$ cat src/rtl/traffic_light_ctrl.sv
// Two-road intersection sequencer stepped by a synchronised slow square wave.
// It supports a pedestrian request that shortens the current green phase.
`timescale 1ns/1ps
module traffic_light_ctrl #(
  parameter int unsigned GREEN_TICKS  = 20,
  parameter int unsigned YELLOW_TICKS = 3,
  parameter int unsigned ALLRED_TICKS = 1,
  parameter int unsigned PED_MIN      = 5
) (
  input  logic       clk,
  input  logic       reset,
  input  logic       clk_slow,
  input  logic       enable,
  input  logic       ped_req,
  output logic [2:0] ns_light,
  output logic [2:0] ew_light,
  output logic [7:0] countdown,
  output logic [2:0] phase,
  output logic       ped_pending,
  output logic       tick
);

  typedef enum logic [2:0] {
    NS_GREEN  = 3'd0,
    NS_YELLOW = 3'd1,
    ALLRED_A  = 3'd2,
    EW_GREEN  = 3'd3,
    EW_YELLOW = 3'd4,
    ALLRED_B  = 3'd5
  } state_t;

  localparam logic [2:0] LIGHT_R = 3'b100;
  localparam logic [2:0] LIGHT_Y = 3'b010;
  localparam logic [2:0] LIGHT_G = 3'b001;

  logic       slow_meta, slow_sync, slow_prev;
  logic [1:0] sync_valid;
  logic       armed;
  logic       ped_meta, ped_sync, ped_prev;
  logic       ped_rise;
  logic       clamp;
  state_t     nxt;

  function automatic logic [7:0] duration(input logic [2:0] s);
    case (s)
      NS_GREEN, EW_GREEN:   duration = 8'(GREEN_TICKS);
      NS_YELLOW, EW_YELLOW: duration = 8'(YELLOW_TICKS);
      default:              duration = 8'(ALLRED_TICKS);
    endcase
  endfunction

  function automatic logic [2:0] ns_decode(input logic [2:0] s);
    case (s)
      NS_GREEN:  ns_decode = LIGHT_G;
      NS_YELLOW: ns_decode = LIGHT_Y;
      default:   ns_decode = LIGHT_R;
    endcase
  endfunction

  function automatic logic [2:0] ew_decode(input logic [2:0] s);
    case (s)
      EW_GREEN:  ew_decode = LIGHT_G;
      EW_YELLOW: ew_decode = LIGHT_Y;
      default:   ew_decode = LIGHT_R;
    endcase
  endfunction

  function automatic state_t next_phase(input logic [2:0] s);
    if (s == ALLRED_B) return NS_GREEN;
    return state_t'(s + 3'd1);
  endfunction

  // sync_valid marks when slow_sync holds a real post-reset sample, so a
  // clk_slow already high at reset release cannot arm the edge detector.
  always_ff @(posedge clk or posedge reset) begin
    if (reset) begin
      slow_meta  <= 1'b0;
      slow_sync  <= 1'b0;
      slow_prev  <= 1'b0;
      sync_valid <= 2'b00;
      armed      <= 1'b0;
      tick       <= 1'b0;
      ped_meta   <= 1'b0;
      ped_sync   <= 1'b0;
      ped_prev   <= 1'b0;
    end else begin
      slow_meta  <= clk_slow;
      slow_sync  <= slow_meta;
      slow_prev  <= slow_sync;
      sync_valid <= {sync_valid[0], 1'b1};
      if (sync_valid[1] && !slow_sync)
        armed <= 1'b1;
      tick       <= slow_sync & ~slow_prev & armed;
      ped_meta   <= ped_req;
      ped_sync   <= ped_meta;
      ped_prev   <= ped_sync;
    end
  end

  assign ped_rise = ped_sync & ~ped_prev;
  assign clamp    = ((phase == NS_GREEN) || (phase == EW_GREEN)) && ped_pending &&
                    (countdown > 8'(PED_MIN));
  assign nxt      = next_phase(phase);

  // The clamp outranks a same-cycle tick and ignores enable.
  // An all-red entry serves, and clears, any request pending at that edge.
  always_ff @(posedge clk or posedge reset) begin
    if (reset) begin
      phase       <= NS_GREEN;
      countdown   <= 8'(GREEN_TICKS);
      ns_light    <= LIGHT_G;
      ew_light    <= LIGHT_R;
      ped_pending <= 1'b0;
    end else begin
      if (ped_rise)
        ped_pending <= 1'b1;
      if (phase > ALLRED_B) begin
        phase     <= NS_GREEN;
        countdown <= 8'(GREEN_TICKS);
        ns_light  <= LIGHT_G;
        ew_light  <= LIGHT_R;
      end else if (clamp) begin
        countdown <= 8'(PED_MIN);
      end else if (tick && enable) begin
        if (countdown == 8'd1) begin
          phase     <= nxt;
          countdown <= duration(nxt);
          ns_light  <= ns_decode(nxt);
          ew_light  <= ew_decode(nxt);
          if ((nxt == ALLRED_A) || (nxt == ALLRED_B))
            ped_pending <= 1'b0;
        end else begin
          countdown <= countdown - 8'd1;
        end
      end
    end
  end

endmodule
$ cat config.mk
export PLATFORM = asap7
export DESIGN_NAME = traffic_light_ctrl
export DESIGN_NICKNAME = d
export VERILOG_FILES = /design/src/rtl/traffic_light_ctrl.sv
export SDC_FILE = /design/constraint.sdc
export NUM_CORES = 1
export LEC_CHECK = 0
export BUFFER_PORTS_ARGS = -buffer_cell BUFx4_ASAP7_75t_R
export CORE_ASPECT_RATIO = 2
export CORE_UTILIZATION = 51
export CORNER = WC
export DETAILED_ROUTE_END_ITERATION = 10
export PLACE_DENSITY = 0.85
export SYNTH_ARGS = -nofsm -noshare
export SYNTH_HDL_FRONTEND = slang
export SYNTH_SLANG_ARGS = --single-unit
$ cat constraint.sdc
# times in ps, capacitances in fF
create_clock -name clk -period 370 [get_ports clk]
set_input_delay 74 -clock clk [delete_from_list [all_inputs] [get_ports clk]]
set_output_delay 74 -clock clk [all_outputs]
set_load 1 [all_outputs]
==> metrics.md, run 1 <==
| Metric | Value |
|---|---|
| Outcome | complete, but fails checks |
| Violated checks | setup timing |
| Area contributors post-synth | DFFASRHQNx1, INVx1, AND3x1 |
| Cells after Synth | 141 |
| Cell mode on critical path | OA21x2 |
| Tot Pwr | 0.350 mW |
| Synth warn | 1 |
| Starting density of the core | 52.2% |
| Die height | 11.0 um |
| Post-synth top cells | INVx1, DFFASRHQNx1, AND3x1 |
| Power Density | 11,800 nW/um2 |
| Layout area overhead | 41.8% |
| Die width | 6.52 um |
| # DRC | 0 |
| Max clock buf depth | 2 |
| CP delay by family, top | simple AND/OR/NAND/NOR gates |
| Setup crit end kind | flip-flop |
| DP HPWL | 346 um |
| Mapped Area | 20.9 um2 |
| CP max FO | 3 |
| Max Slew Vio Count | 0 |
| Period utilization | 104% |
| Cell Rows | 33 |
| Most common cell in the netlist | INVx1 |
| Req. time, crit path | 424 ps |
| M4 wire length | 30 um |
| Total track usage | 7.78% |
| Clock latency on the worst-skew pair | 79 ps |
| M3 WL | 290 um |
| WP buf/inv | 1 |
| Arr. time, crit path | 440 ps |
| Htree depth | 1 |
| Crit-path cells | AND5x2 -> BUFx3 -> AND3x2 -> NAND2x1 -> OA21x2 -> OA21x2 |
| Gpl congestion | 0.506 |
| HP Class | in -> async |
| Seq/Total Area, Yosys | 50.9% |
| Wl on M2 | 124 um |
| Clock slew at reported path FFs | 74 ps |
| Clk sink count | 28 |
| Min cycle time layout | 386 ps |
| Fin Hold WS | 18.6 ps |
| Clk root buf | BUFx2 |
| Slew at the pin closest to its max-slew limit | 123 ps |
| Overflow after GRT | 0 |
| FF+latch count, synth | 28 |
| Fmax achieved | 2590 MHz |
| Top cell type's share of synthesized area | 50.9% |
| IO buf count | 23 |
| Vias in the first global route | 1,623 |
| Routed via count | 1,538 |
| Most used flip-flop cell after synthesis | DFFASRHQNx1 |
| Final hold violations | 0 |
| Post-synthesis cell type count | 28 |
| Worst-path cell with the longest stage delay | DFFASRHQNx1 |
| Slew HR | 61.4% |
| Post-synthesis async set-or-reset flop share | 100% |
| Cell taking the most area after synthesis | DFFASRHQNx1 |
| Max Cap Viol | 0 |
| Max IR drop VDD | 0.00452 V |
| Core area | 39.9 um2 |
| ANT cells | 0 |
| Final antenna-violating net count | 0 |
| Leakage Power | 315 nW |
| Drt total wl | 454 um |
| Count of final setup violators | 12 |
| Vias/cell | 5.16 |
| Drt first pass iters | 3 |
| Share of layout cells above drive strength 1 | 46.6% |
| Die Area | 72.0 um2 |
| Num CTS Buffers | 3 |
| Avg Inst Size Synth | 0.148 um2 |
| Global-route wire length before repair | 716 um |
| Worst path max stage delay | 117 ps |
| Critical Path Start Type | flip-flop |
| Worst Skew | 9.02 ps |
| RSZ-0062 raised after global routing | yes |
| I/O Pins | 24 |
| CTS tree | built |
| Setup ws final | -16.0 ps |
| Violation count after the first detailed-routing iteration | 22 |
| Worst Setup Path Type | reg -> reg |
| Pin count of the biggest net entering global routing | 17 |
| Nets | 238 |
| Wire per inst | 1.52 um |
## power by group
group | total (mW) | internal (mW) | switching (mW)
Combinational | 0.222 | 0.128 | 0.0935
Sequential | 0.0988 | 0.0857 | 0.0130
Clock | 0.0288 | 0.00764 | 0.0212
Total | 0.350 | 0.222 | 0.128
## path summary, 6_finish.rpt
path,from,end,slack [ps],cells past startpoint
worst max-delay path,countdown[7],ns_light[2],-16,6
worst min-delay path,reset,phase[0],19,2
worst max register to register,countdown[7],ns_light[2],-16,6
worst min register to register,ped_meta,ped_sync,65,1
max in group asynchronous,reset,sync_valid[1],227,3
min in group clk,clk_slow,slow_meta,19,2
## state kept, by name, summed over array words and instances, names as in the netlist
signal,count
armed,1
countdown,8
ew_light,3
ns_light,3
ped_meta,1
ped_pending,1
ped_prev,1
ped_sync,1
phase,3
slow_meta,1
slow_prev,1
slow_sync,1
sync_valid,2
tick,1
## layout make-up
| class | instances | area (um2) |
|---|---|---|
| clock buffer | 3 | 0.219 |
| clock inverter | 1 | 0.0729 |
| fill | 208 | 10.4 |
| inverter | 36 | 1.68 |
| multi-input combinational | 73 | 8.34 |
| sequential | 28 | 10.6 |
| tap | 66 | 1.92 |
| tie | 29 | 1.27 |
| timing repair buffer | 62 | 5.47 |
## placed cells by master (no fill, tap or decap), types with 3 or more instances in the layout
| cell | instances |
|---|---|
| AND2x2 | 7 |
| AND3x1 | 9 |
| AO21x1 | 4 |
| AO22x1 | 4 |
| BUFx2 | 31 |
| BUFx3 | 10 |
| BUFx4 | 21 |
| DFFASRHQNx1 | 28 |
| INVx1 | 29 |
| INVx2 | 7 |
| NAND2x1 | 6 |
| NOR2x1 | 3 |
| OA211x2 | 4 |
| OA21x2 | 7 |
| OR2x2 | 3 |
| TIEHIx1 | 29 |
| XNOR2x2 | 5 |
## cells by family after synthesis
kind of cell	after synthesis	synth area share [%]
buffers and inverters	39	9.29
AO/OA/AOI/OAI	27	15.0
XOR/XNOR	7	5.38
AND/OR/NAND/NOR	39	19.2
flip-flops	28	50.9
other	1	0.210
## what timing repair did
item / in CTS / in global routing
setup buffers: 10 / 5
gates resized for setup: 12 / 10
hold buffers: 2 / 0
endpoints found under the setup margin: 19 / 24
endpoints found under the hold margin: 2 / 0
pin swaps: 10 / 6
## per-stage QoR
step | setup WS (ps) | instance area, um2 | cells | utilization, % | setup TNS (ps)
3_5_place_dp | -11.0 | 27.6 | 277 | 69.2 | -55.5
4_1_cts | -7.75 | 29.1 | 293 | 72.8 | -38.9
6_report | -16.0 | 29.6 | 298 | 74.1 | -104
3_3_place_gp | -2.79 | 27.6 | 277 | 69.2 | -8.73
5_1_grt | -18.0 | 29.6 | 298 | 74.1 | -179
2_1_floorplan | -33.1 | 22.1 | 169 | - | -142
## worst register-to-register path, stage by stage (launching register included)
cell and delay (ps):
DFFASRHQNx1 117, AND5x2 63, BUFx3 34, AND3x2 31, NAND2x1 32, OA21x2 50, OA21x2 34
## layer usage
metal / vias to the layer above / share of wire [%] / global-route usage (%)
M1: 607 / - / -
M2: 842 / 27 / 12.9
M3: 74 / 64 / 20.1
M4: 15 / 6.6 / 2.12
M5: 0 / 2.0 / 1.71
M6: 0 / 0 / 0
M7: - / 0 / 0
(Power assumes the default switching activity.)
==> run 2: changes to the inputs <==
SETUP_SLACK_MARGIN = 15.0   (was not set)
==> run 2 against run 1 <==
Effect of this change:
- the run still ends with setup timing unresolved
- non-clock buffer count increased by 12
- largest power group unchanged
- total power up 9.4%
- global-route usage about the same
==> metrics.md, run 2 (synthesis gave the netlist of run 1 again) <==
| Metric | Value |
|---|---|
| Util after Layout | 78.8% (+4.7 points) |
| Die Area | 72.0 um2 (unchanged) |
| Die height | 11.0 um (unchanged) |
| Pint | 0.241 mW (+8.8%) |
| Post-Place Setup Slack | -5.46 ps (+5.57 ps) |
| Final hold violations | 0 (unchanged) |
| WP buf/inv | 1 (unchanged) |
| WP depth | 6 (unchanged) |
| Gpl congestion | 0.568 (+12%) |
| I/O Pins | 24 (unchanged) |
| Count of final setup violators | 11 (-1) |
| Violation count after the first detailed-routing iteration | 41 (+86%) |
| CP delay by family, top | simple AND/OR/NAND/NOR gates |
| Core area | 39.9 um2 (unchanged) |
| Htree depth | 1 (unchanged) |
| Clock latency on the worst-skew pair | 79 ps (about the same) |
| Min cycle time layout | 381 ps (-4.80 ps) |
| Critical R2R Launch | countdown[5] |
| Worst Setup Path Type | reg -> reg |
| Max Cap Viol | 0 (unchanged) |
| Vias in the first global route | 1,646 (+1.4%) |
| Clk root buf | BUFx2 |
| Reg2Reg Capture Point | countdown[4] |
| Die width | 6.52 um (unchanged) |
| Max Slew Vio Count | 0 (unchanged) |
| Fmax achieved | 2620 MHz (+1.3%) |
| Period utilization | 103% (-1.3 points) |
| RSZ-0062 raised after global routing | yes |
| Nets | 250 (+5.0%) |
| Share of layout cells above drive strength 1 | 53.7% (+7.1 points) |
| Flop2flop setup slack | -11 ps (+5 ps) |
| Worst-path cell with the longest stage delay | DFFASRHQNx1 |
| CTS tree | built |
| Cell area after placement | 27.7 um2 (+0.32%) |
| Most frequent cells in the layout | BUFx2, TIEHIx1, DFFASRHQNx1 |
| Vias/cell | 5.35 (+3.7%) |
| Routed via count | 1,659 (+7.9%) |
| Setup crit end kind | flip-flop |
| Seq pwr share | 25.7% (-2.6 points) |
| Worst Skew | 9.99 ps (+0.972 ps) |
| Overflow after GRT | 0 (unchanged) |
| ANT cells | 0 (unchanged) |
| Slew HR | 60.0% (-1.4 points) |
| Outcome | complete, but fails checks |
| Num CTS Buffers | 3 (unchanged) |
| Clk sink count | 28 (unchanged) |
| Biggest register | countdown |
| Setup ws final | -11.2 ps (+4.80 ps) |
| Layout area overhead | 50.8% |
| # DRC | 0 (unchanged) |
| Leakage Power | 369 nW (+17%) |
| Origin of the worst setup path | countdown[5] |
| Arr. time, crit path | 437 ps (-2 ps) |
| Drt total wl | 471 um (+3.7%) |
| Starting density of the core | 52.2% (unchanged) |
| Max IR drop VDD | 0.00505 V (+12%) |
| Setup TNS | -80.4 ps (+23.3 ps) |
| Critical Path Start Type | flip-flop |
| Crit-path cells | AND5x2 -> BUFx3 -> AND3x4 -> OA21x2 -> OA21x2 -> OA22x2 |
| IO buf count | 23 (unchanged) |
| Fin area | 31.5 um2 (+6.4%) |
| Switch share | 36.9% (+0.33 points) |
| Clock slew at reported path FFs | 77 ps (+2 ps) |
| Psw | 0.141 mW (+10%) |
| HP Class | in -> async |
| Share of total power in the clock network | 7.6% (-0.6 points) |
| Reg2Reg Depth | 6 (unchanged) |
| Tot Pwr | 0.383 mW (+9.4%) |
| Pin count of the biggest net entering global routing | 19 (+2) |
| Final antenna-violating net count | 0 (unchanged) |
| Total track usage | 7.82% (+0.040 points) |
| Worst path max stage delay | 111 ps (-5 ps) |
| Req. time, crit path | 426 ps (+3 ps) |
| Global-route wire length before repair | 725 um (+1.3%) |
| Commonest non-fill, non-tap cell in the layout | BUFx2 |
| Max clock buf depth | 2 (unchanged) |
| Wire per inst | 1.52 um (-0.27%) |
| Cell Rows | 33 (unchanged) |
| Post-Layout Cell Count | 310 (+4.0%) |
| Power Density | 12,200 nW/um2 (+2.9%) |
| Cell mode on critical path | OA21x2 |
| DP HPWL | 336 um (-2.8%) |
| Layout fillers | 175 (-16%) |
| CP max FO | 4 (+1) |
| Slew at the pin closest to its max-slew limit | 128 ps (+4.64 ps) |
| Placed cells | 278 (+0.36%) |
| Drt first pass iters | 3 (unchanged) |
| Fin Hold WS | 19.5 ps (+0.858 ps) |
| Critical Path End | countdown[4] |
| Violated checks | setup timing |
| Largest register FFs | 8 (unchanged) |
| Comb pwr share | 66.7% (+3.2 points) |
## run 2: metal layers
layer / up-vias / GRT usage [%] / wire length (um)
M1: 631 / - / -
M2: 909 / 12.3 / 132
M3: 94 / 20.3 / 292
M4: 25 / 2.12 / 30
M5: 0 / 2.17 / 16
M6: 0 / 0 / 0
M7: - / 0 / 0
## run 2: power groups by stage
stage	Combinational [mW]	Sequential, mW	Clock (mW)
floorplan	0.136	0.101	0
global placement	0.194	0.0989	0
detailed placement	0.197	0.0996	0
CTS	0.233	0.0978	0.0291
global route	0.264	0.0992	0.0309
finish	0.255	0.0982	0.0292
## run 2: repair_timing
action                                  in CTS  in global routing
pin swaps                                   14                  9
endpoints found under the hold margin        2                  0
setup buffers                               19                  7
gates resized for setup                     31                 34
endpoints found under the setup margin      27                 28
hold buffers                                 2                  0
## run 2: layout make-up
type / count / area (um2) / area share (%)
Sequential cell: 28 / 10.6 / 33.7
Multi-Input combinational cell: 73 / 8.65 / 27.5
Clock buffer: 3 / 0.219 / 0.695
Inverter: 36 / 1.85 / 5.89
Timing Repair Buffer: 74 / 6.87 / 21.8
Tap cell: 66 / 1.92 / 6.12
Tie cell: 29 / 1.27 / 4.03
Clock inverter: 1 / 0.0729 / 0.232
## run 2: worst min path at each step
stage,start,end,slack (ps),cells after the start
after floorplan,ped_req,ped_meta,55,0
after global placement,ped_meta,ped_sync,67,1
after detailed placement,slow_meta,slow_sync,70,1
after CTS,clk_slow,slow_meta,18,2
after global routing,ped_req,ped_meta,13,2
final,reset,ped_sync,19,2
==> run 3: changes to the inputs <==
CORE_UTILIZATION = 55   (was 51)
PLACE_DENSITY = 0.87   (was 0.85)
RECOVER_POWER = 50   (was not set)
clock period = 397 ps   (was 370 ps; I/O delays follow)
==> run 3 against run 2 <==
Effect of this change:
- the flow finishes with violations (slew limit, setup timing)
- highest routed layer unchanged
- via count shrank 6.2%
- sequential power shrank 6.4%
- sequential share of layout area grew 2.8 points
- design area shrank 7.7%
- cell count shrank 7.1%
- critical path type unchanged
- total power shrank 15%
- first-iteration DRC count grew 7.3%
- core utilization grew 1.5 points
- global-route usage shrank 0.28 points
==> metrics.md, run 3 (synthesis gave the netlist of run 1 again) <==
| Metric | Value |
|---|---|
| CP max FO | 7 (+3) |
| Die Area | 68.1 um2 (-5.5%) |
| Switch share | 37.0% (+0.16 points) |
| Drt first pass iters | 4 (+1) |
| Vias/cell | 5.40 (+0.96%) |
| Wire per inst | 1.55 um (+1.9%) |
| Worst path max stage delay | 110 ps (-2 ps) |
| Fin area | 29.0 um2 (-7.7%) |
| Max Cap Viol | 0 (unchanged) |
| Count of final setup violators | 2 (-9) |
| Clk root buf | BUFx2 |
| Nets | 232 (-7.2%) |
| Slew HR | -16.0% (-76 points) |
| Slew at the pin closest to its max-slew limit | 371 ps (+243 ps) |
| I/O Pins | 24 (unchanged) |
| WP buf/inv | 1 (unchanged) |
| Req. time, crit path | 449 ps (+23 ps) |
| Period utilization | 102% (-1.2 points) |
| Seq pwr share | 28.1% (+2.4 points) |
| Starting density of the core | 57.7% (+5.5 points) |
| Clock slew at reported path FFs | 71 ps (-5 ps) |
| Clock latency on the worst-skew pair | 80 ps (about the same) |
| Worst-path cell with the longest stage delay | DFFASRHQNx1 |
| Pint | 0.205 mW (-15%) |
| Final hold violations | 0 (unchanged) |
| Setup crit end kind | flip-flop |
| Total track usage | 7.55% (-0.28 points) |
| Biggest register | countdown |
| Min cycle time layout | 404 ps (+22.9 ps) |
| Routed via count | 1,556 (-6.2%) |
| Htree depth | 1 (unchanged) |
| CP delay by family, top | flip-flops |
| Flop2flop setup slack | -7 ps (+4 ps) |
| HP Class | in -> reg |
| Worst Skew | 9.49 ps (-0.503 ps) |
| Max Slew Vio Count | 29 (+29) |
| Outcome | complete, but fails checks |
| Psw | 0.121 mW (-14%) |
| Arr. time, crit path | 456 ps (+19 ps) |
| Die height | 10.7 um (-3.0%) |
| Cell area after placement | 26.9 um2 (-2.9%) |
| Tot Pwr | 0.326 mW (-15%) |
| Global-route wire length before repair | 647 um (-11%) |
| CTS tree | built |
| Max IR drop VDD | 0.00497 V (-1.5%) |
| Cell Rows | 31 (-6.1%) |
| Share of total power in the clock network | 8.2% (+0.6 points) |
| Clk sink count | 28 (unchanged) |
| Util after Layout | 80.3% (+1.5 points) |
| Setup TNS | -14.2 ps (+66.2 ps) |
| # DRC | 0 (unchanged) |
| Violation count after the first detailed-routing iteration | 44 (+7.3%) |
| Overflow after GRT | 0 (unchanged) |
| DP HPWL | 315 um (-6.3%) |
| Pin count of the biggest net entering global routing | 29 (+10) |
| Leakage Power | 306 nW (-17%) |
| Final antenna-violating net count | 0 (unchanged) |
| RSZ-0062 raised after global routing | yes |
| Comb pwr share | 63.7% (-3.0 points) |
| Core area | 36.2 um2 (-9.5%) |
| Num CTS Buffers | 3 (unchanged) |
| Drt total wl | 446 um (-5.3%) |
| Fmax achieved | 2470 MHz (-5.7%) |
| Most frequent cells in the layout | INVx1, TIEHIx1, DFFASRHQNx1 |
| Die width | 6.36 um (-2.6%) |
| Origin of the worst setup path | phase[0] |
| Critical Path Start Type | flip-flop |
| Power Density | 11,200 nW/um2 (-7.6%) |
| Violated checks | slew limit, setup timing |
| ANT cells | 0 (unchanged) |
| Crit-path cells | BUFx3 -> XOR2x2 -> OR3x1 -> OA211x2 -> OR2x2 -> OAI22x1 |
| Largest register FFs | 8 (unchanged) |
| Worst hold start | ped_req |
| Gpl congestion | 0.559 (-1.7%) |
| Worst Setup Path Type | reg -> reg |
| Layout area overhead | 39.2% |
| Vias in the first global route | 1,483 (-9.9%) |
| Max clock buf depth | 2 (unchanged) |
| Share of layout cells above drive strength 1 | 44.2% (-9.4 points) |
| Setup ws final | -7.13 ps (+4.08 ps) |
| IO buf count | 23 (unchanged) |
| Critical R2R Launch | phase[0] |
| Commonest non-fill, non-tap cell in the layout | INVx1 |
run 3: cell count changes in the layout (fill, tap and decap cells not counted), moves of 2 or more:
cell / change
BUFx6f: -7
BUFx2: -5
INVx1: +10
BUFx4: +10
INVx3: -2
BUFx4f: -3
BUFx3: -13
INVx2: -7
run 3: power groups by stage:
| stage | combinational, mW | clock, mW | sequential (mW) |
|---|---|---|---|
| 2_1_floorplan | 0.126 | 0 | 0.0941 |
| 3_3_place_gp | 0.170 | 0 | 0.0931 |
| 3_5_place_dp | 0.172 | 0 | 0.0937 |
| 4_1_cts | 0.189 | 0.0270 | 0.0912 |
| 5_1_grt | 0.214 | 0.0284 | 0.0931 |
| 6_report | 0.208 | 0.0268 | 0.0919 |
run 3: area by class of cell:
cell class	instances	area (um2)
Sequential cell	28	10.6
Multi-Input combinational cell	73	8.40
Fill cell	159	7.12
Timing Repair Buffer	56	5.02
Tap cell	62	1.81
Inverter	36	1.65
Tie cell	29	1.27
Clock buffer	3	0.219
Clock inverter	1	0.0729
run 3: layer usage:
metal / track usage [%] / up-vias / wire length [um]
M1: - / 595 / -
M2: 12.4 / 849 / 127
M3: 19.1 / 97 / 275
M4: 1.64 / 15 / 30
M5: 2.68 / 0 / 12
M6: 0 / 0 / 0
M7: 0 / - / 0
run 3: per-stage QoR:
step           setup WS (ps)  hold slack, ps  instances
2_1_floorplan          -6.09            60.5        169
3_3_place_gp            17.0            67.3        265
3_5_place_dp            10.4            69.8        265
4_1_cts                -3.67            23.6        280
5_1_grt                -10.9            18.7        288
6_report               -7.13            23.8        288
run 3: repair_timing:
action,CTS,global route
hold endpoints to repair,2,0
gates resized for setup,4,12
pin swaps,7,6
setup endpoints to repair,12,15
setup buffers,9,8
hold buffers,2,0
run 3: final timing paths:
| kind | endpoint | cells past startpoint |
|---|---|---|
| hold / removal | ped_meta | 2 |
| setup reg to reg | countdown[0] | 6 |
| max in group asynchronous | countdown[2] | 2 |
| hold reg to reg | sync_valid[1] | 1 |
| min in group asynchronous | slow_prev | 2 |
| setup / recovery | countdown[0] | 6 |
